## src/rtl/cim_ctrl_pkg.sv

```systemverilog
// Shared encodings and defaults for the compute-in-memory command sequencer.
package cim_ctrl_pkg;

    localparam int DEF_ACT_W  = 8;
    localparam int DEF_PSUM_W = 12;
    localparam int N_BANK     = 16;

    localparam logic OP_MAC    = 1'b0;
    localparam logic OP_SEARCH = 1'b1;

    typedef enum logic [1:0] {
        ST_IDLE,
        ST_ISSUE,
        ST_DRAIN,
        ST_DONE
    } state_e;

endpackage

```

## src/rtl/cim_bitplane_sel.sv

```systemverilog
// Picks bit-plane `plane` out of the 16 packed activations, one bit per bank.
module cim_bitplane_sel
    import cim_ctrl_pkg::*;
#(
    parameter int ACT_W = DEF_ACT_W,
    parameter int PW    = (ACT_W > 1) ? $clog2(ACT_W) : 1
) (
    input  logic [N_BANK*ACT_W-1:0] act,
    input  logic [PW-1:0]           plane,
    output logic [N_BANK-1:0]       bits
);

    for (genvar k = 0; k < N_BANK; k++) begin : g_bank
        logic [ACT_W-1:0] a;
        assign a       = act[k*ACT_W +: ACT_W];
        assign bits[k] = a[plane];
    end

endmodule

```

## src/rtl/cim_mac_seq.sv

```systemverilog
// One-command-at-a-time sequencer: streams activation bit-planes to the array
// and shift-accumulates the returned partial sums into a single result.
module cim_mac_seq
    import cim_ctrl_pkg::*;
#(
    parameter int ACT_W  = DEF_ACT_W,
    parameter int PSUM_W = DEF_PSUM_W,
    parameter int ACC_W  = PSUM_W + ACT_W
) (
    input  logic                    clk,
    input  logic                    rst,
    input  logic                    cmd_valid,
    output logic                    cmd_ready,
    input  logic                    cmd_op,
    input  logic [N_BANK*ACT_W-1:0] cmd_act,
    input  logic [7:0]              cmd_col,
    output logic                    mac_en,
    output logic [7:0]              col_mux,
    output logic [N_BANK-1:0]       data_in,
    input  logic                    psum_vld,
    input  logic [PSUM_W-1:0]       psum,
    output logic                    res_valid,
    input  logic                    res_ready,
    output logic [ACC_W-1:0]        res_data,
    output logic                    res_op,
    output logic                    err
);

    localparam int CW = $clog2(ACT_W + 1);
    localparam int PW = (ACT_W > 1) ? $clog2(ACT_W) : 1;

    state_e                    state_q, state_d;
    logic                      op_q, op_d;
    logic [N_BANK*ACT_W-1:0]   act_q, act_d;
    logic [CW-1:0]             iss_q, iss_d;
    logic [CW-1:0]             ret_q, ret_d;
    logic [ACC_W-1:0]          acc_q, acc_d;
    logic                      mac_en_q, mac_en_d;
    logic [7:0]                col_mux_q, col_mux_d;
    logic [N_BANK-1:0]         data_in_q, data_in_d;
    logic                      res_valid_q, res_valid_d;
    logic                      err_q, err_d;

    logic [N_BANK*ACT_W-1:0]   sel_act;
    logic [PW-1:0]             sel_plane;
    logic [N_BANK-1:0]         plane_bits;
    logic [CW-1:0]             n_issue;
    logic                      hs;
    logic                      psum_take;

    assign cmd_ready = (state_q == ST_IDLE);
    assign hs        = cmd_valid && cmd_ready;
    assign n_issue   = (op_q == OP_SEARCH) ? CW'(1) : CW'(ACT_W);

    // Plane 0 must be registered on the accept edge, before act_q holds the command.
    assign sel_act   = (state_q == ST_IDLE) ? cmd_act : act_q;
    assign sel_plane = (state_q == ST_IDLE) ? '0 : PW'(iss_q);

    assign psum_take = psum_vld && (state_q == ST_ISSUE || state_q == ST_DRAIN)
                       && (ret_q < n_issue);

    cim_bitplane_sel #(.ACT_W(ACT_W), .PW(PW)) u_sel (
        .act   (sel_act),
        .plane (sel_plane),
        .bits  (plane_bits)
    );

    always_comb begin
        state_d   = state_q;
        op_d      = op_q;
        act_d     = act_q;
        iss_d     = iss_q;
        ret_d     = ret_q;
        acc_d     = acc_q;
        mac_en_d  = 1'b0;
        col_mux_d = '0;
        data_in_d = '0;
        err_d     = err_q | (psum_vld && !psum_take);

        if (psum_take) begin
            ret_d = ret_q + CW'(1);
            acc_d = (op_q == OP_SEARCH) ? ACC_W'(psum)
                                        : acc_q + (ACC_W'(psum) << ret_q);
        end

        case (state_q)
            ST_IDLE: begin
                if (hs) begin
                    op_d    = cmd_op;
                    act_d   = cmd_act;
                    acc_d   = '0;
                    ret_d   = '0;
                    iss_d   = CW'(1);
                    state_d = ST_ISSUE;
                    if (cmd_op == OP_SEARCH) begin
                        col_mux_d = cmd_col;
                    end else begin
                        mac_en_d  = 1'b1;
                        data_in_d = plane_bits;
                    end
                end
            end
            ST_ISSUE: begin
                if (iss_q < n_issue) begin
                    iss_d     = iss_q + CW'(1);
                    mac_en_d  = 1'b1;
                    data_in_d = plane_bits;
                end else begin
                    // A return landing on this same edge may already complete the set.
                    state_d = (ret_d == n_issue) ? ST_DONE : ST_DRAIN;
                end
            end
            ST_DRAIN: begin
                if (ret_d == n_issue) state_d = ST_DONE;
            end
            ST_DONE: begin
                if (res_ready) state_d = ST_IDLE;
            end
            default: state_d = ST_IDLE;
        endcase

        res_valid_d = (state_d == ST_DONE);
    end

    always_ff @(posedge clk) begin
        if (rst) begin
            state_q     <= ST_IDLE;
            op_q        <= OP_MAC;
            act_q       <= '0;
            iss_q       <= '0;
            ret_q       <= '0;
            acc_q       <= '0;
            mac_en_q    <= 1'b0;
            col_mux_q   <= '0;
            data_in_q   <= '0;
            res_valid_q <= 1'b0;
            err_q       <= 1'b0;
        end else begin
            state_q     <= state_d;
            op_q        <= op_d;
            act_q       <= act_d;
            iss_q       <= iss_d;
            ret_q       <= ret_d;
            acc_q       <= acc_d;
            mac_en_q    <= mac_en_d;
            col_mux_q   <= col_mux_d;
            data_in_q   <= data_in_d;
            res_valid_q <= res_valid_d;
            err_q       <= err_d;
        end
    end

    assign mac_en    = mac_en_q;
    assign col_mux   = col_mux_q;
    assign data_in   = data_in_q;
    assign res_valid = res_valid_q;
    assign res_data  = acc_q;
    assign res_op    = op_q;
    assign err       = err_q;

endmodule

```

## config.mk

```make
export PLATFORM = asap7
export DESIGN_NAME = cim_mac_seq
export DESIGN_NICKNAME = d
export VERILOG_FILES = /design/src/rtl/cim_ctrl_pkg.sv /design/src/rtl/cim_bitplane_sel.sv /design/src/rtl/cim_mac_seq.sv
export SDC_FILE = /design/constraint.sdc
export NUM_CORES = 1
export LEC_CHECK = 0
export BUFFER_PORTS_ARGS = -buffer_cell BUFx4_ASAP7_75t_R
export CAP_MARGIN = 5
export CORE_MARGIN = 1
export CORE_UTILIZATION = 45
export CORNER = BC
export CTS_CLUSTER_DIAMETER = 40
export DETAILED_ROUTE_END_ITERATION = 8
export PLACE_DENSITY = 0.77
export SLEW_MARGIN = 10
export SYNTH_ARGS = -nofsm -noshare
export SYNTH_HDL_FRONTEND = slang
export SYNTH_SLANG_ARGS = --single-unit
```

## constraint.sdc

```tcl
# times in ps, capacitances in fF
create_clock -name clk -period 580 [get_ports clk]
set_clock_uncertainty 15 [all_clocks]
set_input_delay 29 -clock clk [delete_from_list [all_inputs] [get_ports clk]]
set_output_delay 29 -clock clk [all_outputs]
set_load 1 [all_outputs]
```

=== Yosys cells after proc, flatten, opt, wreduce, memory -nomap -nowiden ===
Cells that the tools add are included.

* Word-level logic and storage cells: 99
* Flip-flop bits (word level): 186

* Add/sub/neg operators: 3
* $lt $le $gt $ge: 3
* Bitwise gates (word level): 4
* Mux-type cells: 59
* Equal/unequal tests: 7
* Reduce and logical (&&, ||, !) cells: 11
* Shift-type cells: 1

{| class="wikitable"
|+ Operators by type and width
! cell !! number
|-
| 128-bit two-way mux || 1
|-
| 20-bit two-way mux || 4
|-
| 1-bit binary-select mux with 3-bit select || 16
|-
| 16-bit two-way mux || 3
|-
| 16-bit case mux with 2 select lines || 1
|-
| 4-bit two-way mux || 6
|-
| 20-bit adder || 1
|-
| 1-bit two-way mux || 20
|-
| 12-bit by 4-bit << shifter with 20-bit output || 1
|-
| 4-bit by 1-bit adder with 4-bit output, second input constant || 2
|-
| 4-bit < comparator || 2
|-
| 2-bit two-way mux || 4
|-
| 2-bit case mux with 4 select lines || 1
|-
| 4-bit case mux with 2 select lines || 1
|-
| 2-bit == test, second input constant || 3
|-
| 4-bit == test || 1
|-
| 1-bit logical AND || 4
|-
| 3-bit by 4-bit < comparator with 1-bit output, second input constant || 1
|-
| 2-bit by 1-bit inequality test with 1-bit output, second input constant || 2
|-
| 4-bit OR reduction || 1
|-
| 3-bit two-way mux || 1
|-
| 1-bit NOT || 3
|-
| 3-bit AND reduction || 1
|-
| 2-bit by 1-bit == test with 1-bit output, second input constant || 1
|-
| 7 further kinds || 7
|}

=== Logic depth before layout (Yosys ltp) ===
Gate-level depths: netlist (run 1).

* Depth in word-level cells: 10
* Mapped depth: 16
* Depth with buffers taken out: 14

=== Modules after synthesis ===
Synthesis (run 1) repeated with hierarchy kept, for this count alone.

* Cells, all modules: 1515
* Area total of the unflattened synthesis: 185.224 µm²

{| class="wikitable"
|+ By module, submodules not included
! module !! sequential area each (µm²) !! cells each !! area an instance (µm²) !! instances
|-
| cim_mac_seq || 54.238 || 1315 || 165.104 || 1
|-
| cim_bitplane_sel || 0.000 || 200 || 20.120 || 1
|}

=== Least setup slack after synthesis (run 1) ===
No wires, ideal clock.

* Kind: register to register
* Start point: reg ret_q[1]
* End point: reg acc_q[18], in the netlist res_data[18]
* Arrival time: 350.9 ps
* Cell stages (with the launch flop): 16
* Slack: 199.0 ps
* Setup time: 15.0 ps
* Buffers on the path: 4
* Path through: DFFHQNx1 -> BUFx6f -> BUFx12f -> BUFx12f -> BUFx3 -> AND3x1 -> FAx1 -> OR3x1 -> OA22x2 -> AND5x1 -> OR4x1 -> OA211x2 -> OA211x2 -> OAI21x1 -> OA21x2 -> OR3x1

* Word-level cells in the longest chain between the ends: 6

{| class="wikitable"
|+ RTL lines
! element !! line !! text
|-
| start, declared || cim_mac_seq.sv:36 || <nowiki>logic [CW-1:0] ret_q, ret_d;</nowiki>
|-
| start signal, assigned || cim_mac_seq.sv:143 || <nowiki>ret_q <= ret_d;</nowiki>
|-
| 12-bit by 4-bit << shifter with 20-bit output || cim_mac_seq.sv:83 || <nowiki>: acc_q + (ACC_W'(psum) << ret_q);</nowiki>
|-
| 20-bit adder || cim_mac_seq.sv:83 ||
|-
| 20-bit two-way mux || cim_mac_seq.sv:82 || <nowiki>acc_d = (op_q == OP_SEARCH) ? ACC_W'(psum)</nowiki>
|-
| 20-bit two-way mux (*) || cim_mac_seq.sv:80 || <nowiki>if (psum_take) begin</nowiki>
|-
| 20-bit two-way mux || cim_mac_seq.sv:88 || <nowiki>if (hs) begin</nowiki>
|-
| 20-bit two-way mux (*) || cim_mac_seq.sv:86 || <nowiki>case (state_q)</nowiki>
|-
| end signal, assigned || cim_mac_seq.sv:132 || <nowiki>acc_q <= '0;</nowiki>
|-
| end signal, assigned || cim_mac_seq.sv:144 || <nowiki>acc_q <= acc_d;</nowiki>
|-
| end, declared || cim_mac_seq.sv:37 || <nowiki>logic [ACC_W-1:0] acc_q, acc_d;</nowiki>
|}

Every way passes the cells marked *; elsewhere a longest branch is shown, timed or not.
A chain may end at the register's enable or synchronous reset.

=== Final worst setup path (run 1) ===
* Start point: reg ret_q[0]
* End point: reg acc_q[18], in the netlist res_data[18]

The elaborated chain is that of the path after synthesis.

==> results of run 1 <==
-- per-layer routing --
layer  vias to the layer above  GRT usage  part of all wire
M1                        5562          -                 -
M7                           -    0.00182            0.0023
M2                        7675      0.250              0.34
M6                           6   0.000434           0.00023
M5                           6     0.0339             0.034
M3                        1029      0.242              0.52
M4                         146     0.0366              0.11
-- where the power goes --
part | internal [uW] | switching, uW
clock | 234 | 215
sequential | 538 | 29.4
combinational | 256 | 179
-- cells in the final DEF (no fill, tap or decap), drive strengths merged, types with 2 or more instances in the layout --
| master | count |
|---|---|
| AND2 | 101 |
| AND3 | 23 |
| AND4 | 11 |
| AND5 | 10 |
| AO21 | 87 |
| AO211 | 4 |
| AO221 | 36 |
| AO31 | 4 |
| AO32 | 13 |
| AOI21 | 34 |
| AOI211 | 6 |
| AOI22 | 3 |
| AOI221 | 6 |
| BUF | 656 |
| CKINVDC | 6 |
| DFFHQN | 186 |
| INV | 84 |
| MAJ | 14 |
| NAND2 | 164 |
| NAND3 | 5 |
| NOR2 | 20 |
| NOR3 | 5 |
| OA21 | 48 |
| OA211 | 156 |
| OA31 | 4 |
| OA33 | 2 |
| OAI21 | 13 |
| OR2 | 14 |
| OR3 | 33 |
| OR4 | 15 |
| OR5 | 6 |
| XNOR2 | 31 |
| XOR2 | 3 |
-- worst paths after layout --
path / slack [ps] / from / endpoint
setup / recovery: 143 / ret_q[0]$_SDFF_PP0_ / res_data[18]$_SDFF_PP0_
hold / removal: 0.6 / cmd_valid / res_op$_SDFFE_PP0P_
setup reg to reg: 143 / ret_q[0]$_SDFF_PP0_ / res_data[18]$_SDFF_PP0_
hold reg to reg: 22 / iss_q[3]$_SDFFE_PP0P_ / iss_q[3]$_SDFFE_PP0P_
-- cells in the mapped netlist (4+ instances only) --
library cell  instances  share of area
AND2x2              101          0.055
AND3x1               22          0.012
AND4x1               10         0.0064
AND5x1               10         0.0073
AO211x2               4         0.0058
AO21x1               86          0.047
AO221x1              36          0.033
AO31x2                4         0.0058
AO32x1               13         0.0094
AOI211x1              6         0.0065
AOI21x1              34          0.025
AOI221x1              6         0.0076
BUFx2                90          0.041
BUFx3                 5         0.0027
BUFx6f                5         0.0045
DFFHQNx1            186           0.34
INVx1                76          0.021
MAJx2                14          0.011
NAND2x1             163          0.089
NAND3x1               5         0.0050
NOR2x1               20          0.011
NOR3x1                5         0.0050
OA211x2             156           0.11
OA21x2               48          0.031
OA31x2                4         0.0054
OAI21x1              13         0.0094
OR2x2                14         0.0076
OR3x1                32          0.017
OR4x1                14         0.0089
OR5x1                 6         0.0044
XNOR2x2              28          0.028
-- final cells by class --
type | count | area share
Clock buffer | 21 | 0.0205
Clock inverter | 11 | 0.0117
Inverter | 79 | 0.0164
Multi-Input combinational cell | 877 | 0.438
Sequential cell | 186 | 0.251
Tap cell | 138 | 0.0187
Timing Repair Buffer | 635 | 0.243
-- logic make-up after synthesis --
kind of cell / synth area share
flip-flops: 0.338
AND/OR/NAND/NOR: 0.233
AO/OA/AOI/OAI: 0.308
XOR/XNOR: 0.0343
adder cells (fa/ha/maj): 0.0127
buffers and inverters: 0.0739
-- registers in the layout (all words and copies together) (netlist names) --
register   count
state_q        2
err            1
mac_en         1
data_in       16
iss_q          4
act_q        128
col_mux        8
res_data      20
ret_q          4
res_op         1
res_valid      1
-- through the flow --
stage / util / instance area [um^2] / power [uW] / hold WS [ps]
6_report: 0.614 / 216 / 1450 / 0.589
5_1_grt: 0.614 / 216 / 1480 / -0.00504
4_1_cts: 0.591 / 207 / 1420 / -28.6
3_5_place_dp: 0.507 / 178 / 931 / 21.7
3_3_place_gp: 0.507 / 178 / 929 / 21.3
2_1_floorplan: - / 161 / 857 / 17.0
-- worst max-delay path: stages, from the launching register on --
cell      delay (ps)
DFFHQNx1          66
BUFx3             34
AND3x4            28
AND4x1            36
FAx1              39
AOI21x1           15
AOI221x1          14
AO211x2           23
AND5x1            20
OR4x1             35
OA211x2           29
OA211x2           28
OAI21x1           14
OA21x2            18
OR3x1             10
==> impl_metrics.tcl, run 1 <==
set metrics [dict create \
    status "finished clean" \
    vias_per_cell 7.41 \
    peakVddDrop_mv 2.73 \
    num_rows 69 \
    ctsResizeCount 0 \
    ys_ff_latch 186 \
    grt-ovfl-total 0 \
    die-area_um2 436 \
    final_nets 1951 \
    synth.avg_cell_area_um2 0.129 \
    start_kind "register" \
    hold_depth 3 \
    cts_post_setup_buffers_inserted 0 \
    io_pins 203 \
    yosys_most_used_dff "DFFHQNx1" \
    cts_root_buffer "BUFx4" \
    ant_nets 0 \
    synth_cells 1245 \
    dr.pass1.iters 6 \
    ys_seq_area_frac 0.338 \
    instances_no_fill 1947 \
    period_share 0.753 \
    track_usage 0.116 \
    wl_m4_um 484 \
    coreArea_um2 351 \
    drc 0 \
    hold_violations 0 \
    wl_m2_um 1460 \
    max_freq_mhz 2290 \
    setup_violations 0 \
    vias 14424 \
    cts_tree "built" \
    worst_slew_pin_slew_ps 203 \
    cap_violations 0 \
    synth_cell_types 51 \
    min_period_ps 437 \
    dp_hpwl_um 2660 \
    cts_buffers 17 \
    multi_input_area_um2 94.6 \
    h-tree-depth 4 \
    worstPathRequired_ps 620 \
    fp.dieH_um 20.9 \
    grt_pass1_wl_um 6510 \
    arrival_ps 477 \
    critical_path_class "reg2reg" \
    slew_headroom 0.365 \
    die_w_um 20.9 \
    portBuffers 202 \
    drive_gt1_frac 0.586 \
    wirelength_um 4360 \
    endpoint_kind "register" \
    p_per_area_nw_per_um2 6730 \
    synth_warnings 1 \
    setup_tns_ps 0 \
    placedCellCount 1494 \
    synthesis.nets 1400 \
    n_fill_cell 1570 \
    drv_slew 0 \
    dp_slack_ps 147 \
    clock-sinks 186 \
    async_flop_share 0 \
    rr_worst_depth 14 \
    drtIter0Drc 388 \
    route.m3.wl_um 2260 \
    grt_max_degree 128 \
    cellLeakagePower_uw 0.140 \
    critPathMaxFanout 17 \
    gp_congestion 0.603 \
    grt_pass1_vias 12952 \
    initial_core_util 0.457 \
    mappedNetlistArea_um2 161 \
    regArea_um2 54.2 \
    diodes 0 \
    clockBufferDepth 2 \
    clk_pin_slew_ps 15 \
    hold_path_class "in2reg" \
    rsz0062_at_grt "false" \
    cts_hold_buffers 306 \
    clk_latency_ps 64 \
    setup_slack_ps 143 \
    synthToLayoutAreaGrowth_pct 34.3 \
    wire_per_inst_um 2.24 \
]
Power figures use the tool's default switching activity.
==> run 2: changes to the inputs <==
--- a/config.mk
+++ b/config.mk
@@ -12,7 +12,7 @@
 export CORNER = BC
 export CTS_CLUSTER_DIAMETER = 40
 export DETAILED_ROUTE_END_ITERATION = 8
-export PLACE_DENSITY = 0.77
+export PLACE_DENSITY = 0.8
 export SLEW_MARGIN = 10
 export SYNTH_ARGS = -nofsm -noshare
 export SYNTH_HDL_FRONTEND = slang
==> constraint.sdc (replaced) <==
# times in ps, capacitances in fF
create_clock -name clk -period 380 [get_ports clk]
set_clock_uncertainty 15 [all_clocks]
set_input_delay 19 -clock clk [delete_from_list [all_inputs] [get_ports clk]]
set_output_delay 19 -clock clk [all_outputs]
set_load 1 [all_outputs]
==> impl_metrics.tcl, run 2 (same netlist as run 1, synthesis figures left out) <==
set metrics [dict create \
    status "finished clean" \
    gp_congestion 0.594 \
    critical_path_class "reg2reg" \
    cellLeakagePower_uw 0.150 \
    setup_slack_ps 6.22 \
    cts_buffers 17 \
    largest_reg_flops 128 \
    placed_cell_area_um2 180 \
    clock-sinks 186 \
    grt_max_degree 108 \
    clk_latency_ps 69 \
    drv_slew 0 \
    hold_path_class "in2reg" \
    initial_core_util 0.457 \
    dp_slack_ps 7.94 \
    worstPathRequired_ps 420 \
    clk_pin_slew_ps 16 \
    max_freq_mhz 2680 \
    start_kind "register" \
    wirelength_um 5170 \
    drtIter0Drc 441 \
    vias 15814 \
    n_fill_cell 1417 \
    cap_violations 0 \
    min_period_ps 374 \
    hold_violations 0 \
    grt-ovfl-total 0 \
    cts_root_buffer "BUFx4" \
    num_rows 69 \
    arrival_ps 413 \
    vias_per_cell 7.49 \
    drc 0 \
    grt_pass1_wl_um 6640 \
    h-tree-depth 4 \
    hold_ws_ps 3.20 \
    design_area_um2 228 \
    cts_tree "built" \
    p_per_area_nw_per_um2 10200 \
    die_w_um 20.9 \
    grt_pass1_vias 13215 \
    setup_tns_ps 0 \
    io_pins 203 \
    clockBufferDepth 2 \
    final_cell_mix "BUFx2, BUFx4, DFFHQNx1" \
    critPathMaxFanout 34 \
    die-area_um2 436 \
    portBuffers 202 \
    worst_slew_pin_slew_ps 177 \
    peakVddDrop_mv 4.61 \
    endpoint_kind "register" \
    drive_gt1_frac 0.622 \
    max_flop_register "act_q" \
    dp_hpwl_um 2700 \
    track_usage 0.119 \
    setup_violations 0 \
    total_power_uw 2320 \
    dr.pass1.iters 7 \
    layout.cells.most_common "BUFx2" \
    coreArea_um2 351 \
    final_nets 2116 \
    synthToLayoutAreaGrowth_pct 42.3 \
    diodes 0 \
    slew_headroom 0.448 \
    period_share 0.984 \
    fp.dieH_um 20.9 \
    wire_per_inst_um 2.45 \
    ant_nets 0 \
]
-- run 2: critical path, stage by stage (launching register included) --
cell      delay (ps)
DFFHQNx1          46
BUFx6f            25
BUFx3             27
AND5x1            31
AOI221x1          16
NAND2x1           25
XNOR2x2           32
OR5x1             34
OA211x2           27
OA211x2           28
OAI21x1           14
OA21x2            18
OR3x1             11
-- run 2: cell type report --
cell class | instances | area (um^2) | share of cell area
Clock buffer | 20 | 4.68 | 0.0205
Clock inverter | 12 | 2.38 | 0.0104
Inverter | 79 | 3.54 | 0.0155
Multi-Input combinational cell | 877 | 94.6 | 0.414
Sequential cell | 186 | 54.3 | 0.237
Tap cell | 138 | 4.02 | 0.0176
Timing Repair Buffer | 800 | 65.0 | 0.284
-- run 2: stage by stage --
step            util  instances
3_5_place_dp   0.513       1513
3_3_place_gp   0.513       1513
6_report       0.651       2112
5_1_grt        0.651       2112
2_1_floorplan      -       1245
4_1_cts        0.597       1856
-- run 2: layer usage --
layer  global-route usage  up-vias  wire length (um)
M1                      -     5892                 -
M2                  0.248     8318              1560
M3                  0.255     1359              2770
M4                 0.0330      245               581
M5                 0.0375        0               263
M6                      0        0                 0
M7                      0        -                 0
-- run 2: power breakdown --
part | switching, uW | internal [uW]
Clock | 349 | 387
Sequential | 48.7 | 820
Combinational | 302 | 414
Total | 701 | 1620
-- run 2: path summary, 6_finish.rpt --
kind / slack [ps] / cells past startpoint / from / endpoint
worst max-delay path: 6 / 12 / ret_q[1]$_SDFF_PP0_ / res_data[18]$_SDFF_PP0_
worst min-delay path: 3 / 4 / cmd_valid / res_op$_SDFFE_PP0P_
worst max register to register: 6 / 12 / ret_q[1]$_SDFF_PP0_ / res_data[18]$_SDFF_PP0_
worst min register to register: 22 / 1 / iss_q[3]$_SDFFE_PP0P_ / iss_q[3]$_SDFFE_PP0P_
-- run 2: what timing repair did --
action                                  in CTS  in global routing
resized for setup                            0                  4
hold buffers                               311                254
setup buffers                                0                  2
endpoints found under the setup margin       0                  4
hold endpoints to repair                   174                158
==> run 3: changes to the inputs <==
--- a/config.mk
+++ b/config.mk
@@ -13,6 +13,7 @@
 export CTS_CLUSTER_DIAMETER = 40
 export DETAILED_ROUTE_END_ITERATION = 8
 export PLACE_DENSITY = 0.8
+export REMOVE_ABC_BUFFERS = 1
 export SLEW_MARGIN = 10
 export SYNTH_ARGS = -nofsm -noshare
 export SYNTH_HDL_FRONTEND = slang
==> impl_metrics.tcl, run 3 (same netlist as run 1, synthesis figures left out) <==
set metrics [dict create \
    h-tree-depth 4 \
    vias 15948 \
    rr_worst_depth 14 \
    worstPathRequired_ps 418 \
    hold_violations 0 \
    dr.pass1.iters 7 \
    n_fill_cell 1360 \
    drv_slew 0 \
    wire_per_inst_um 2.45 \
    cts_tree "built" \
    hold_path_class "in2reg" \
    track_usage 0.118 \
    max_freq_mhz 2710 \
    gp_congestion 0.613 \
    holdCritStartpoint "cmd_act[43]" \
    drtIter0Drc 437 \
    grt_max_degree 108 \
    instances_no_fill 2113 \
    multi_input_area_um2 94.6 \
    io_pins 203 \
    peakVddDrop_mv 4.26 \
    num_rows 69 \
    wirelength_um 5180 \
    diodes 0 \
    worst_slew_pin_slew_ps 165 \
    cellLeakagePower_uw 0.149 \
    die-area_um2 436 \
    cts_buffers 17 \
    dp_hpwl_um 2740 \
    fp.dieH_um 20.9 \
    hold_depth 5 \
    final_nets 2117 \
    critical_path_class "reg2reg" \
    die_w_um 20.9 \
    coreArea_um2 351 \
    setup_violations 0 \
    cts_root_buffer "BUFx4" \
    max_flop_register "act_q" \
    r2r-start "ret_q[0]$_SDFF_PP0_" \
    drive_gt1_frac 0.621 \
    grt_pass1_vias 13271 \
    critPathLaunch "ret_q[0]$_SDFF_PP0_" \
    synthToLayoutAreaGrowth_pct 42.0 \
    placed_cell_area_um2 180 \
    hold_ws_ps 1.10 \
    start_kind "register" \
    endpoint_kind "register" \
    clock-sinks 186 \
    p_per_area_nw_per_um2 9790 \
    status "finished clean" \
    r2r_slack_ps 12 \
    grt-ovfl-total 0 \
    rsz0062_at_grt "false" \
    total_power_uw 2230 \
    portBuffers 202 \
    drc 0 \
    vias_per_cell 7.55 \
    design_area_um2 228 \
    whs_endpoint "act_q[43]$_SDFFE_PP0P_" \
    cap_violations 0 \
    initial_core_util 0.457 \
    slew_headroom 0.483 \
    grt_pass1_wl_um 6670 \
    clk_pin_slew_ps 16 \
    regArea_um2 54.3 \
    final_cell_mix "BUFx2, BUFx4, DFFHQNx1" \
    placedCellCount 1514 \
    min_period_ps 368 \
    r2r_end "res_data[10]$_SDFF_PP0_" \
    ant_nets 0 \
    period_share 0.970 \
    clockBufferDepth 2 \
    clk_latency_ps 69 \
    arrival_ps 407 \
    critPathMaxFanout 6 \
    largest_reg_flops 128 \
    layout.cells.most_common "BUFx2" \
]
[run 3: final cells by class]
class	count	share of cell area
clock buffer	21	0.0171
clock inverter	11	0.0113
inverter	79	0.0154
multi-input combinational	877	0.415
sequential	186	0.238
tap	138	0.0177
timing repair buffer	801	0.286
[run 3: worst max path at each step]
stage / end / slack, ps / depth (start not counted)
after detailed placement: res_data[18]$_SDFF_PP0_ / 7 / 14
final: res_data[10]$_SDFF_PP0_ / 12 / 14
after global routing: res_data[10]$_SDFF_PP0_ / 1 / 14
after floorplan: data_in[12]$_SDFF_PP0_ / -563 / 7
after CTS: res_data[10]$_SDFF_PP0_ / 8 / 14
after global placement: res_data[18]$_SDFF_PP0_ / 11 / 14
[run 3: per-stage QoR]
stage / utilization / setup WS (ps) / setup TNS (ps)
6_report: 0.649 / 11.6 / 0
5_1_grt: 0.649 / 1.21 / 0
4_1_cts: 0.596 / 7.89 / 0
3_5_place_dp: 0.513 / 7.09 / 0
3_3_place_gp: 0.513 / 11.1 / 0
2_1_floorplan: - / -563 / -80297
[run 3: worst max-delay path, stage by stage (launching register included)]
cell,delay (ps)
DFFHQNx2,52
AND2x2,23
AO21x1,18
AND3x1,19
FAx1,33
AOI21x1,15
AOI221x1,14
AO211x2,24
AND5x1,30
OR4x1,21
OA211x2,28
XNOR2x2,25
AO221x1,19
OA21x2,13
NOR2x1,7
[run 3: power by group]
group	switching, uW	internal [uW]
Combinational	304	414
Sequential	46.7	820
Clock	335	312
[run 3: metal layers]
layer / wire length [um] / share of wire / vias to the layer above / GRT usage
M6: 0 / 0 / 2 / 0
M2: 1540 / 0.30 / 8403 / 0.251
M3: 2730 / 0.53 / 1380 / 0.249
M1: - / - / 5895 / -
M4: 613 / 0.12 / 266 / 0.0362
M5: 294 / 0.057 / 2 / 0.0390
M7: 4 / 0.00077 / - / 0
[run 3: repair_timing]
item,in CTS,in global routing
hold buffers,311,256
gates resized for setup,0,1
endpoints found under the hold margin,174,165
setup endpoints to repair,0,2
setup buffers,0,0
